$ cat config.mk
export PLATFORM = ihp-sg13g2
export DESIGN_NAME = wide_add_seq_flat
export DESIGN_NICKNAME = d
export VERILOG_FILES = /design/src/rtl/wide_add_seq_pkg.sv /design/src/rtl/wide_add_seq_if.sv /design/src/rtl/wide_add_seq_add_slice.sv /design/src/rtl/wide_add_seq.sv /design/src/flat_wrapper.sv
export SDC_FILE = /design/constraint.sdc
export NUM_CORES = 1
export LEC_CHECK = 0
export BUFFER_PORTS_ARGS = -buffer_cell sg13g2_buf_2
export CAP_MARGIN = 15
export CORE_UTILIZATION = 40
export DETAILED_ROUTE_END_ITERATION = 10
export SLEW_MARGIN = 5
export SYNTH_ARGS = -nofsm -noshare
export SYNTH_HDL_FRONTEND = slang
export SYNTH_HIERARCHICAL = 1
export SYNTH_SLANG_ARGS = --single-unit
$ cat constraint.sdc
create_clock -name clk_i -period 4.3 [get_ports clk_i]
set_input_delay 0.43 -clock clk_i [delete_from_list [all_inputs] [get_ports clk_i]]
set_output_delay 0.43 -clock clk_i [all_outputs]
set_load 0.01 [all_outputs]
$ cat src/rtl/wide_add_seq_pkg.sv
// Shared types and constants for the sequential slice-by-slice wide adder.
// Optional subtract support is enabled by defining WIDE_ADD_SEQ_SUB_EN.
package wide_add_pkg;

    typedef enum logic [1:0] {
        IDLE = 2'd0,
        RUN  = 2'd1,
        DONE = 2'd2
    } state_e;

    localparam int DEF_N = 4;
    localparam int DEF_K = 4;

    // A single slice still needs a one-bit index register.
    function automatic int idxWidth(input int k);
        return (k > 1) ? $clog2(k) : 1;
    endfunction

endpackage

$ cat src/rtl/wide_add_seq_if.sv
// Request/response bundle of wide_add_seq; sub_i exists only when
// WIDE_ADD_SEQ_SUB_EN is defined.
interface wide_add_seq_if
    import wide_add_pkg::*;
#(
    parameter int N = DEF_N,
    parameter int K = DEF_K
) ();

    localparam int W = N * K;

    logic         req_valid_i;
    logic         req_ready_o;
    logic [W-1:0] a_i;
    logic [W-1:0] b_i;
    logic         c_i;
`ifdef WIDE_ADD_SEQ_SUB_EN
    logic         sub_i;
`endif
    logic         rsp_valid_o;
    logic         rsp_ready_i;
    logic [W-1:0] s_o;
    logic         c_o;
    logic         busy_o;

    modport slave (
`ifdef WIDE_ADD_SEQ_SUB_EN
        input  sub_i,
`endif
        input  req_valid_i, a_i, b_i, c_i, rsp_ready_i,
        output req_ready_o, rsp_valid_o, s_o, c_o, busy_o
    );

    modport master (
`ifdef WIDE_ADD_SEQ_SUB_EN
        output sub_i,
`endif
        output req_valid_i, a_i, b_i, c_i, rsp_ready_i,
        input  req_ready_o, rsp_valid_o, s_o, c_o, busy_o
    );

endinterface

$ cat src/rtl/wide_add_seq_add_slice.sv
// N-bit combinational adder slice, time-shared by wide_add_seq across all slices.
module add_slice #(
    parameter int N = 4
) (
    input  logic [N-1:0] i_a,
    input  logic [N-1:0] i_b,
    input  logic         i_cin,
    output logic [N-1:0] o_sum,
    output logic         o_cout
);

    assign {o_cout, o_sum} = {1'b0, i_a} + {1'b0, i_b} + {{N{1'b0}}, i_cin};

endmodule

$ cat src/rtl/wide_add_seq.sv
// Sequential W = N*K bit adder: one N-bit slice per cycle, LSB slice first.
// Define WIDE_ADD_SEQ_SUB_EN to add A - B support through the sub_i request bit.
module wide_add_seq
    import wide_add_pkg::*;
#(
    parameter int N = DEF_N,
    parameter int K = DEF_K
) (
    input  logic           clk_i,
    input  logic           rst_ni,
    wide_add_seq_if.slave  bus
);

    localparam int                W        = N * K;
    localparam int                IDXW     = idxWidth(K);
    localparam logic [IDXW-1:0]   LAST_IDX = IDXW'(K - 1);

    state_e                r_state;
    state_e                w_nextState;
    logic [IDXW-1:0]       r_idx;
    logic [K-1:0][N-1:0]   r_a;
    logic [K-1:0][N-1:0]   r_b;
    logic [K-1:0][N-1:0]   r_sum;
    logic                  r_carry;
    logic                  r_cout;
    logic                  r_sub;

    logic                  w_accept;
    logic                  w_lastSlice;
    logic                  w_subReq;
    logic [N-1:0]          w_aSlice;
    logic [N-1:0]          w_bSlice;
    logic [N-1:0]          w_sliceSum;
    logic                  w_sliceCout;

`ifdef WIDE_ADD_SEQ_SUB_EN
    assign w_subReq = bus.sub_i;
`else
    assign w_subReq = 1'b0;
`endif

    assign w_lastSlice = (r_idx == LAST_IDX);
    assign w_aSlice    = r_a[r_idx];
    assign w_bSlice    = r_sub ? ~r_b[r_idx] : r_b[r_idx];

    add_slice #(.N(N)) u_slice (
        .i_a    (w_aSlice),
        .i_b    (w_bSlice),
        .i_cin  (r_carry),
        .o_sum  (w_sliceSum),
        .o_cout (w_sliceCout)
    );

    always_ff @(posedge clk_i or negedge rst_ni) begin
        if (!rst_ni) begin
            r_state <= IDLE;
        end else begin
            r_state <= w_nextState;
        end
    end

    always_comb begin
        w_nextState     = r_state;
        w_accept        = 1'b0;
        bus.req_ready_o = 1'b0;
        bus.rsp_valid_o = 1'b0;
        bus.busy_o      = 1'b1;
        case (r_state)
            IDLE: begin
                bus.req_ready_o = 1'b1;
                bus.busy_o      = 1'b0;
                w_accept        = bus.req_valid_i;
                if (bus.req_valid_i) begin
                    w_nextState = RUN;
                end
            end
            RUN: begin
                if (w_lastSlice) begin
                    w_nextState = DONE;
                end
            end
            DONE: begin
                bus.rsp_valid_o = 1'b1;
                if (bus.rsp_ready_i) begin
                    w_nextState = IDLE;
                end
            end
            default: begin
                w_nextState = IDLE;
            end
        endcase
    end

    // Subtraction is A + ~B + 1, so the initial carry replaces c_i.
    always_ff @(posedge clk_i or negedge rst_ni) begin
        if (!rst_ni) begin
            r_idx   <= '0;
            r_a     <= '0;
            r_b     <= '0;
            r_sum   <= '0;
            r_carry <= 1'b0;
            r_cout  <= 1'b0;
            r_sub   <= 1'b0;
        end else begin
            if (w_accept) begin
                r_a     <= bus.a_i;
                r_b     <= bus.b_i;
                r_sub   <= w_subReq;
                r_carry <= w_subReq ? 1'b1 : bus.c_i;
                r_idx   <= '0;
            end else if (r_state == RUN) begin
                r_sum[r_idx] <= w_sliceSum;
                r_carry      <= w_sliceCout;
                if (w_lastSlice) begin
                    r_cout <= w_sliceCout;
                    r_idx  <= '0;
                end else begin
                    r_idx  <= r_idx + 1'b1;
                end
            end
        end
    end

    assign bus.s_o = r_sum;
    assign bus.c_o = r_cout;

endmodule

$ cat src/flat_wrapper.sv
// flat-port wrapper written by rule: the top's interface ports become plain ports
module wide_add_seq_flat import wide_add_pkg::*;
#(
    parameter int N = DEF_N,
    parameter int K = DEF_K
)
  (clk_i, rst_ni, bus_req_valid_i, bus_a_i, bus_b_i, bus_c_i, bus_rsp_ready_i, bus_req_ready_o, bus_rsp_valid_o, bus_s_o, bus_c_o, bus_busy_o);
  wide_add_seq_if #(.N(N), .K(K)) bus_i ();
  input  logic clk_i;
  input  logic rst_ni;
  input wire logic [$bits(bus_i.req_valid_i)-1:0] bus_req_valid_i;
  input wire logic [$bits(bus_i.a_i)-1:0] bus_a_i;
  input wire logic [$bits(bus_i.b_i)-1:0] bus_b_i;
  input wire logic [$bits(bus_i.c_i)-1:0] bus_c_i;
  input wire logic [$bits(bus_i.rsp_ready_i)-1:0] bus_rsp_ready_i;
  output wire logic [$bits(bus_i.req_ready_o)-1:0] bus_req_ready_o;
  output wire logic [$bits(bus_i.rsp_valid_o)-1:0] bus_rsp_valid_o;
  output wire logic [$bits(bus_i.s_o)-1:0] bus_s_o;
  output wire logic [$bits(bus_i.c_o)-1:0] bus_c_o;
  output wire logic [$bits(bus_i.busy_o)-1:0] bus_busy_o;
  assign bus_i.req_valid_i = bus_req_valid_i;
  assign bus_i.a_i = bus_a_i;
  assign bus_i.b_i = bus_b_i;
  assign bus_i.c_i = bus_c_i;
  assign bus_i.rsp_ready_i = bus_rsp_ready_i;
  assign bus_req_ready_o = bus_i.req_ready_o;
  assign bus_rsp_valid_o = bus_i.rsp_valid_o;
  assign bus_s_o = bus_i.s_o;
  assign bus_c_o = bus_i.c_o;
  assign bus_busy_o = bus_i.busy_o;
  wide_add_seq #(.N(N), .K(K)) u_core (.clk_i(clk_i), .rst_ni(rst_ni), .bus(bus_i));
endmodule
$ cat ihp-sg13g2_excerpts/config.mk
# Excerpt of ihp-sg13g2/config.mk
# The design's config.mk overrides what is set with ?=.
export DONT_USE_CELLS += \
sg13g2_lgcp_1 \
sg13g2_sighold \
sg13g2_slgcp_1 \
sg13g2_dfrbp_2
export IO_PLACER_V ?= Metal2
export IO_PLACER_H ?= Metal3
export CORE_MARGIN ?= 17.5
export PLACE_DENSITY ?= 0.65
export MIN_ROUTING_LAYER    ?= Metal2
export MAX_ROUTING_LAYER    ?= Metal5
$ cat ihp-sg13g2_excerpts/tech.lef
# Excerpt of ihp-sg13g2/lef/sg13g2_tech.lef
LAYER Metal1
  TYPE ROUTING ;
  DIRECTION HORIZONTAL ;
  PITCH 0.42 ;
  WIDTH 0.16 ;
END Metal1
LAYER Metal2
  TYPE ROUTING ;
  DIRECTION VERTICAL ;
  PITCH 0.48 ;
  WIDTH 0.20 ;
END Metal2
LAYER Metal3
  TYPE ROUTING ;
  DIRECTION HORIZONTAL ;
  PITCH 0.42 ;
  WIDTH 0.20 ;
END Metal3
LAYER Metal4
  TYPE ROUTING ;
  DIRECTION VERTICAL ;
  PITCH 0.48 ;
  WIDTH 0.20 ;
END Metal4
LAYER Metal5
  TYPE ROUTING ;
  DIRECTION HORIZONTAL ;
  PITCH 0.42 ;
  WIDTH 0.20 ;
END Metal5
# Excerpt of ihp-sg13g2/lef/sg13g2_stdcell.lef
SITE CoreSite
  CLASS CORE ;
  SIZE 0.48 BY 3.78 ;
END CoreSite
$ cat ihp-sg13g2_excerpts/setRC.tcl
# Excerpt of ihp-sg13g2/setRC.tcl
# kohm/um and pF/um, for estimates until the routed wires are extracted.
set_layer_rc -layer Metal2 -resistance 2.53519E-03 -capacitance 1.69121E-04
set_layer_rc -layer Metal3 -resistance 1.54329E-03 -capacitance 1.82832E-04
set_layer_rc -layer Metal4 -resistance 6.31424E-04 -capacitance 1.66454E-04
set_layer_rc -layer Metal5 -resistance 6.84051E-04 -capacitance 8.57431E-05
set_wire_rc -signal -resistance 2.07259E-03 -capacitance 1.73072E-04
set_wire_rc -clock -resistance 2.48603E-03 -capacitance 1.44812E-04
$ cat ihp-sg13g2_excerpts/cells.lib
/* An excerpt, not the whole library; the values are those that the flow read. Cells: for some kinds
   of gate, the type with the most instances after synthesis. Some cells of the worst setup path
   after layout are included. Some of that path's arcs have their delay table, with only the index
   points near the path's slews and loads. Where several tables fit an arc's edges, the slowest sets
   its delay; tables that set no delay on this path are left out. The other tables are samples, cut
   to their first index points. Everything else is left out. */
/* ihp-sg13g2/lib/sg13g2_stdcell_typ_1p20V_25C.lib */
library (sg13g2_stdcell_typ_1p20V_25C) {
  delay_model : table_lookup;
  capacitive_load_unit (1,pf);
  leakage_power_unit : "1pW";
  time_unit : "1ns";
  voltage_unit : "1V";
  input_threshold_pct_fall : 50;
  input_threshold_pct_rise : 50;
  nom_temperature : 25;
  nom_voltage : 1.2;
  output_threshold_pct_fall : 50;
  output_threshold_pct_rise : 50;
  slew_lower_threshold_pct_fall : 20;
  slew_lower_threshold_pct_rise : 20;
  slew_upper_threshold_pct_fall : 80;
  slew_upper_threshold_pct_rise : 80;
  operating_conditions (sg13g2_stdcell_typ_1p20V_25C) {
    process : 1;
    temperature : 25;
    voltage : 1.2;
  }
  power_lut_template (POWER_7x7ds1) {
    variable_1 : input_transition_time;
    variable_2 : total_output_net_capacitance;
  }
  lu_table_template (TIMING_DELAY_7x7ds1) {
    variable_1 : input_net_transition;
    variable_2 : total_output_net_capacitance;
  }
  power_lut_template (passive_POWER_7x1ds1) {
    variable_1 : input_transition_time;
  }
  cell (sg13g2_a22oi_1) {
    area : 10.8486;
    pin (Y) {
      direction : "output";
      function : "!((A1*A2)+(B1*B2))";
      max_capacitance : 0.3;
      timing () {
        related_pin : "A2";
        timing_sense : negative_unate;
        timing_type : combinational;
        when : "(A1 * B1)";
        cell_rise (TIMING_DELAY_7x7ds1) {
          index_1 ("0.0186, 0.0966, 0.174");
          index_2 ("0.001, 0.0234");
          values ( \
            "0.0613914, 0.19217", \
            "0.0914372, 0.225951", \
            "0.110246, 0.254308" \
          );
        }
      }
    }
    pin (A1) {
      direction : "input";
      capacitance : 0.00310361;
    }
    pin (A2) {
      direction : "input";
      capacitance : 0.00309569;
    }
    pin (B1) {
      direction : "input";
      capacitance : 0.00303787;
    }
    pin (B2) {
      direction : "input";
      capacitance : 0.00301539;
    }
  }
  cell (sg13g2_buf_8) {
    area : 23.5872;
    cell_leakage_power : 692.69;
    pin (X) {
      direction : "output";
      function : "A";
      max_capacitance : 2.4;
    }
    pin (A) {
      direction : "input";
      capacitance : 0.00856578;
    }
  }
  cell (sg13g2_dfrbpq_1) {
    area : 48.9888;
    cell_leakage_power : 510.516;
    pin (Q) {
      direction : "output";
      function : "IQ";
      max_capacitance : 0.3;
      timing () {
        related_pin : "CLK";
        timing_sense : non_unate;
        timing_type : rising_edge;
        cell_rise (TIMING_DELAY_7x7ds1) {
          index_1 ("0.0186, 0.0966, 0.174");
          index_2 ("0.039, 0.0648, 0.108");
          values ( \
            "0.264872, 0.336742, 0.456284", \
            "0.303134, 0.374646, 0.494267", \
            "0.328671, 0.400172, 0.519756" \
          );
        }
      }
    }
    pin (CLK) {
      direction : "input";
      capacitance : 0.00276968;
      internal_power () {
        rise_power (passive_POWER_7x1ds1) {
          index_1 ("0.0186, 0.0966");
          values ( \
            "0.0110468, 0.0106605" \
          );
        }
      }
    }
    pin (D) {
      direction : "input";
      capacitance : 0.00141962;
    }
    pin (RESET_B) {
      direction : "input";
      capacitance : 0.00508666;
    }
    ff (IQ,IQN) {
      clear : "RESET_B'";
      clocked_on : "CLK";
      next_state : "D";
    }
  }
  cell (sg13g2_inv_1) {
    area : 5.4432;
    pin (Y) {
      direction : "output";
      function : "!(A)";
      max_capacitance : 0.3;
      timing () {
        related_pin : "A";
        timing_sense : negative_unate;
        timing_type : combinational;
        cell_fall (TIMING_DELAY_7x7ds1) {
          index_1 ("0.0186, 0.0966");
          index_2 ("0.001, 0.0234");
          values ( \
            "0.0198838, 0.0721482", \
            "0.0396842, 0.11785" \
          );
        }
      }
    }
    pin (A) {
      direction : "input";
      capacitance : 0.00286745;
    }
  }
  cell (sg13g2_mux2_1) {
    area : 18.144;
    cell_leakage_power : 246.339;
    pin (X) {
      direction : "output";
      function : "(!S*A0)+(S*A1)";
      max_capacitance : 0.3;
      timing () {
        related_pin : "A0";
        timing_sense : positive_unate;
        timing_type : combinational;
        cell_rise (TIMING_DELAY_7x7ds1) {
          index_1 ("0.0186, 0.0966, 0.174, 0.3294");
          index_2 ("0.001, 0.0234");
          values ( \
            "0.0777625, 0.147273", \
            "0.112718, 0.182556", \
            "0.136505, 0.207222", \
            "0.170835, 0.242963" \
          );
        }
      }
      internal_power () {
        related_pin : "S";
        rise_power (POWER_7x7ds1) {
          index_1 ("0.0186, 0.0966, 0.174");
          index_2 ("0.001, 0.0234, 0.039");
          values ( \
            "0.00907677, 0.00945737, 0.00948487", \
            "0.00898543, 0.00934673, 0.00940513", \
            "0.00895423, 0.00924473, 0.00930633" \
          );
        }
      }
    }
    pin (A0) {
      direction : "input";
      capacitance : 0.00278055;
    }
    pin (A1) {
      direction : "input";
      capacitance : 0.00288461;
    }
    pin (S) {
      direction : "input";
      capacitance : 0.00505031;
    }
  }
  cell (sg13g2_nor2b_1) {
    area : 9.072;
    cell_leakage_power : 130.258;
    pin (Y) {
      direction : "output";
      function : "!(A+!B_N)";
      max_capacitance : 0.3;
    }
    pin (A) {
      direction : "input";
      capacitance : 0.00292348;
    }
    pin (B_N) {
      direction : "input";
      capacitance : 0.00226593;
    }
  }
  cell (sg13g2_o21ai_1) {
    area : 9.072;
    pin (Y) {
      direction : "output";
      function : "!((A1+A2)*B1)";
      max_capacitance : 0.3;
      timing () {
        related_pin : "A2";
        timing_sense : negative_unate;
        timing_type : combinational;
        cell_rise (TIMING_DELAY_7x7ds1) {
          index_1 ("0.0186, 0.0966, 0.174");
          index_2 ("0.001, 0.0234, 0.039");
          values ( \
            "0.0584838, 0.216364, 0.323736", \
            "0.0878974, 0.251992, 0.359716", \
            "0.108542, 0.286795, 0.394957" \
          );
        }
      }
    }
    pin (A1) {
      direction : "input";
      capacitance : 0.00337155;
    }
    pin (A2) {
      direction : "input";
      capacitance : 0.0033406;
    }
    pin (B1) {
      direction : "input";
      capacitance : 0.00320963;
    }
  }
  cell (sg13g2_xnor2_1) {
    area : 14.5152;
    cell_leakage_power : 194.767;
    pin (Y) {
      direction : "output";
      function : "!(A^B)";
      max_capacitance : 0.3;
      timing () {
        related_pin : "A";
        timing_sense : non_unate;
        timing_type : combinational;
        cell_rise (TIMING_DELAY_7x7ds1) {
          index_1 ("0.0966, 0.174, 0.3294");
          index_2 ("0.001, 0.0234");
          values ( \
            "0.0819378, 0.218583", \
            "0.0990472, 0.246367", \
            "0.12188, 0.295512" \
          );
        }
      }
    }
    pin (A) {
      direction : "input";
      capacitance : 0.00562179;
    }
    pin (B) {
      direction : "input";
      capacitance : 0.00508831;
    }
  }
}
# The excerpt's cells in the synthesized netlist
[synth_cells_by_type]
columns = ["cell", "count", "area_um2"]
rows = [
  ["dfrbpq_1", 54, 2645.4],
  ["mux2_1", 47, 852.8],
  ["xnor2_1", 6, 87.1],
  ["nor2b_1", 5, 45.4],
  ["buf_8", 4, 94.3],
  ["o21ai_1", 4, 36.3],
  ["a22oi_1", 3, 32.5],
  ["inv_1", 1, 5.4],
  ["types not in the excerpt (21)", 44, 680.4],
  ["total", 168, 4479.6],
]

# Cell delays on the worst setup path of the routed design
# Extracted parasitics: loads include the wires, and delays are computed at the effective capacitance, not at the whole load.
[layout_path_start]
path_kind = "reg-to-reg"
launch_clock_arrival_ns = 0.2318
[layout_path_arcs]
columns = ["cell", "pins", "edge_in_out", "input_wire_delay_ns", "input_transition_ns", "fanout", "load_cap_pF", "arc_delay_ns", "out_arrival_ns"]
rows = [
  ["dfrbpq_1", "CLK->Q", "rise->rise", 0.0000, 0.0483, 8, 0.0532, 0.3186, 0.5504],
  ["buf_1", "A->X", "rise->rise", 0.0006, 0.2198, 8, 0.0705, 0.3106, 0.8616],
  ["mux4_1", "S0->X", "rise->fall", 0.0013, 0.2910, 4, 0.0212, 0.3600, 1.2228],
  ["a22oi_1", "A2->Y", "fall->rise", 0.0002, 0.1020, 1, 0.0041, 0.1115, 1.3345],
  ["inv_1", "A->Y", "rise->fall", 0.0000, 0.0817, 1, 0.0038, 0.0449, 1.3794],
  ["o21ai_1", "A2->Y", "fall->rise", 0.0000, 0.0293, 2, 0.0122, 0.1422, 1.5217],
  ["xnor2_1", "A->Y", "rise->rise", 0.0001, 0.1508, 4, 0.0147, 0.1821, 1.7040],
  ["mux2_1", "A0->X", "rise->rise", 0.0002, 0.1539, 1, 0.0023, 0.1343, 1.8384],
]
[layout_capture]
arrival_time_ns = 1.8384
required_time_ns = 4.4165
setup_slack_ns = 2.5780

==> impl_metrics.toml <==
[critical_path]
crit_buf_inv = 2
critical-path-max-stage-delay_ns = 0.36
critPathTopFamily = "multiplexers"
worst_ep_arrival_time_ns = 1.84
worstPathMaxFanout = 8
end_kind = "flop"
path_cells = "buf_1, mux4_1, a22oi_1, inv_1, o21ai_1, xnor2_1, mux2_1"
critPathKind = "flop to flop"
critPathRequiredTime_ns = 4.42
critPathLaunchType = "flop"
cp_slowest_cell = "mux4_1"

[yosys]
synthMuxAreaShare_pct = 26.7
syn-num-nets = 205
syn_area_sq_mm = 0.00448
ys_seq_elements = 54
synth.most_common_cell = "dfrbpq_1"
ys_seq_area_share_pct = 59.1
synth_cells = 168
synth-xor-area-share_pct = 2.59
yosys.area.top_type_share_pct = 59.1
synth_comb_area_leader = "multiplexers"
ys.flop_type = "dfrbpq_1"
yosys.cell_types.count = 29
synth_largest_area_cell = "dfrbpq_1"
synth_simple_gate_area_share_pct = 5.83
yosys_warnings = 5
netlist_top_cells_count = "dfrbpq_1, mux2_1, mux4_1"
synth-compound-area-share_pct = 2.27
syn-mean-instance-area_sq_um = 26.7
ys_top_cells_by_area = "dfrbpq_1, mux2_1, mux4_1, buf_8, xnor2_1"

[cts]
cts_tree = "built"
clk_latency_ns = 0.23
htree_levels = 3
cts.sinks = 54
cts_buffers = 9
post_cts_resized = 0
clockRootBuffer = "buf_4"
ctsHoldBuffers = 0
cts_buffer_depth = 2
clkTransAtPathRegs_ns = 0.05
cts_setup_buffers = 0

[sta]
setup_ws_ns = 2.58
relSlewSlack_pct = 85.6
setup_viol = 0
finalClockSkew_ns = 0.00426
min_period_ns = 1.72
drv_fanout = 0
maxSlewViolCount = 0
tightest_slew_ns = 0.362
grt_setup_unrepaired = "no"
finalHoldViolations = 0
fin_tns_setup_ns = 0
fmax_ghz = 0.581
period_share_pct = 40.0

[grt]
grt_util_all_layers_pct = 5.10
antenna_found_initial = 0
overflow = 0
grt_pass1_wl_mm = 10.8
grt_max_degree = 9
grt_pass1_vias = 1664

[die]
ioPinCount = 57
tapCellCount = 0
dieArea_sq_mm = 0.0198
initial_core_util_pct = 41.8
num_rows = 27
die_y_um = 141
core_sq_mm = 0.0107
die_width_um = 141

[drt]
drc = 0
first_pass_iters = 4
routed_wl_mm = 6.98
ant_nets = 0
dr_wl_metal4_um = 28
drt_iter0_drc = 78
vias = 1469
post_drt_wl_per_cell_um = 29.0
viasPerCell = 6.10
metal2_length_mm = 3.35
wl_metal3_mm = 3.60

[placement]
place.gp.congestion = 0.522
pre_cts_ws_ns = 2.59
io_buffers = 56
dp_hpwl_mm = 5.63

[finish]
drive_above_1_share_pct = 30.7
diodes = 0
final_util_pct = 47.6
layout.nets = 278
syn_to_final_growth_pct = 13.9

[job]
maxCapViolations = 0

[outcome]
status = "finished, final reports clean"

[hold_path]
hold_class = "flop to flop"
==> path summary, 6_finish.rpt <==
kind / startpoint / endpoint / slack, ns / cells past startpoint
setup / recovery: u_core/r_idx[0] / u_core/bus.s_o[7] / 2.58 / 7
hold / removal: u_core/bus.s_o[4] / u_core/bus.s_o[4] / 0.32 / 1
setup reg to reg: u_core/r_idx[0] / u_core/bus.s_o[7] / 2.58 / 7
hold reg to reg: u_core/bus.s_o[4] / u_core/bus.s_o[4] / 0.32 / 1
max in group asynchronous: rst_ni / u_core/bus.s_o[4] / 3.04 / 5
min in group asynchronous: rst_ni / u_core/r_a[10] / 0.41 / 1
==> layout make-up <==
cell class,instances,area [sq um]
clock buffer,9,131
clock inverter,2,10.9
fill,605,5620
inverter,2,16.3
multi-input combinational,102,1680
sequential,54,2650
timing repair buffer,72,624
==> kinds of logic after synthesis <==
kind of cell	after synthesis
AO/OA/AOI/OAI	10
XOR/XNOR	8
buffers and inverters	12
flip-flops	54
multiplexers	57
AND/OR/NAND/NOR	27
==> routing by layer <==
layer   vias to the layer above  part of all wire, %  global-route usage [%]
Metal1                      799                    -                       -
Metal2                      666                   48                    11.3
Metal3                        4                   52                    9.27
Metal4                        0                 0.40                       0
Metal5                        -                    0                       0
==> sequential cells by signal, indices dropped and copies added, names as in the netlist <==
signal / count
u_core/bus.c_o: 1
u_core/bus.s_o: 16
u_core/r_a: 16
u_core/r_b: 16
u_core/r_carry: 1
u_core/r_idx: 2
u_core/r_state: 2
==> stage by stage <==
stage,hold slack (ns),std cells,area (sq um)
detailed placement,0.309,230,4960
global route,0.330,241,5100
floorplan,0.299,168,4480
global placement,0.309,230,4960
finish,0.318,241,5100
CTS,0.323,241,5100
==> worst reg2reg max path: cells and delay by family (launching register included) <==
kind | cells | stage delay [ns]
multiplexers | 2 | 0.49
buffers and inverters | 2 | 0.35
flip-flops | 1 | 0.32
AO/OA/AOI/OAI | 2 | 0.25
XOR/XNOR | 1 | 0.18
==> layout by cell type (no fill, tap or decap), types with 3 or more instances in the layout <==
cell type and n:
o21ai_1 4, xnor2_1 6, nand2_1 4, nor2_1 3, nand2b_1 3, buf_2 56, buf_4 9, mux4_1 8
nor2b_1 5, inv_1 3, mux2_1 47, a22oi_1 3, dfrbpq_1 54, buf_1 16
Power is left out: the tool's default activity adds up to more than one toggle a clock period on the data nets, which glitch-free logic cannot reach.
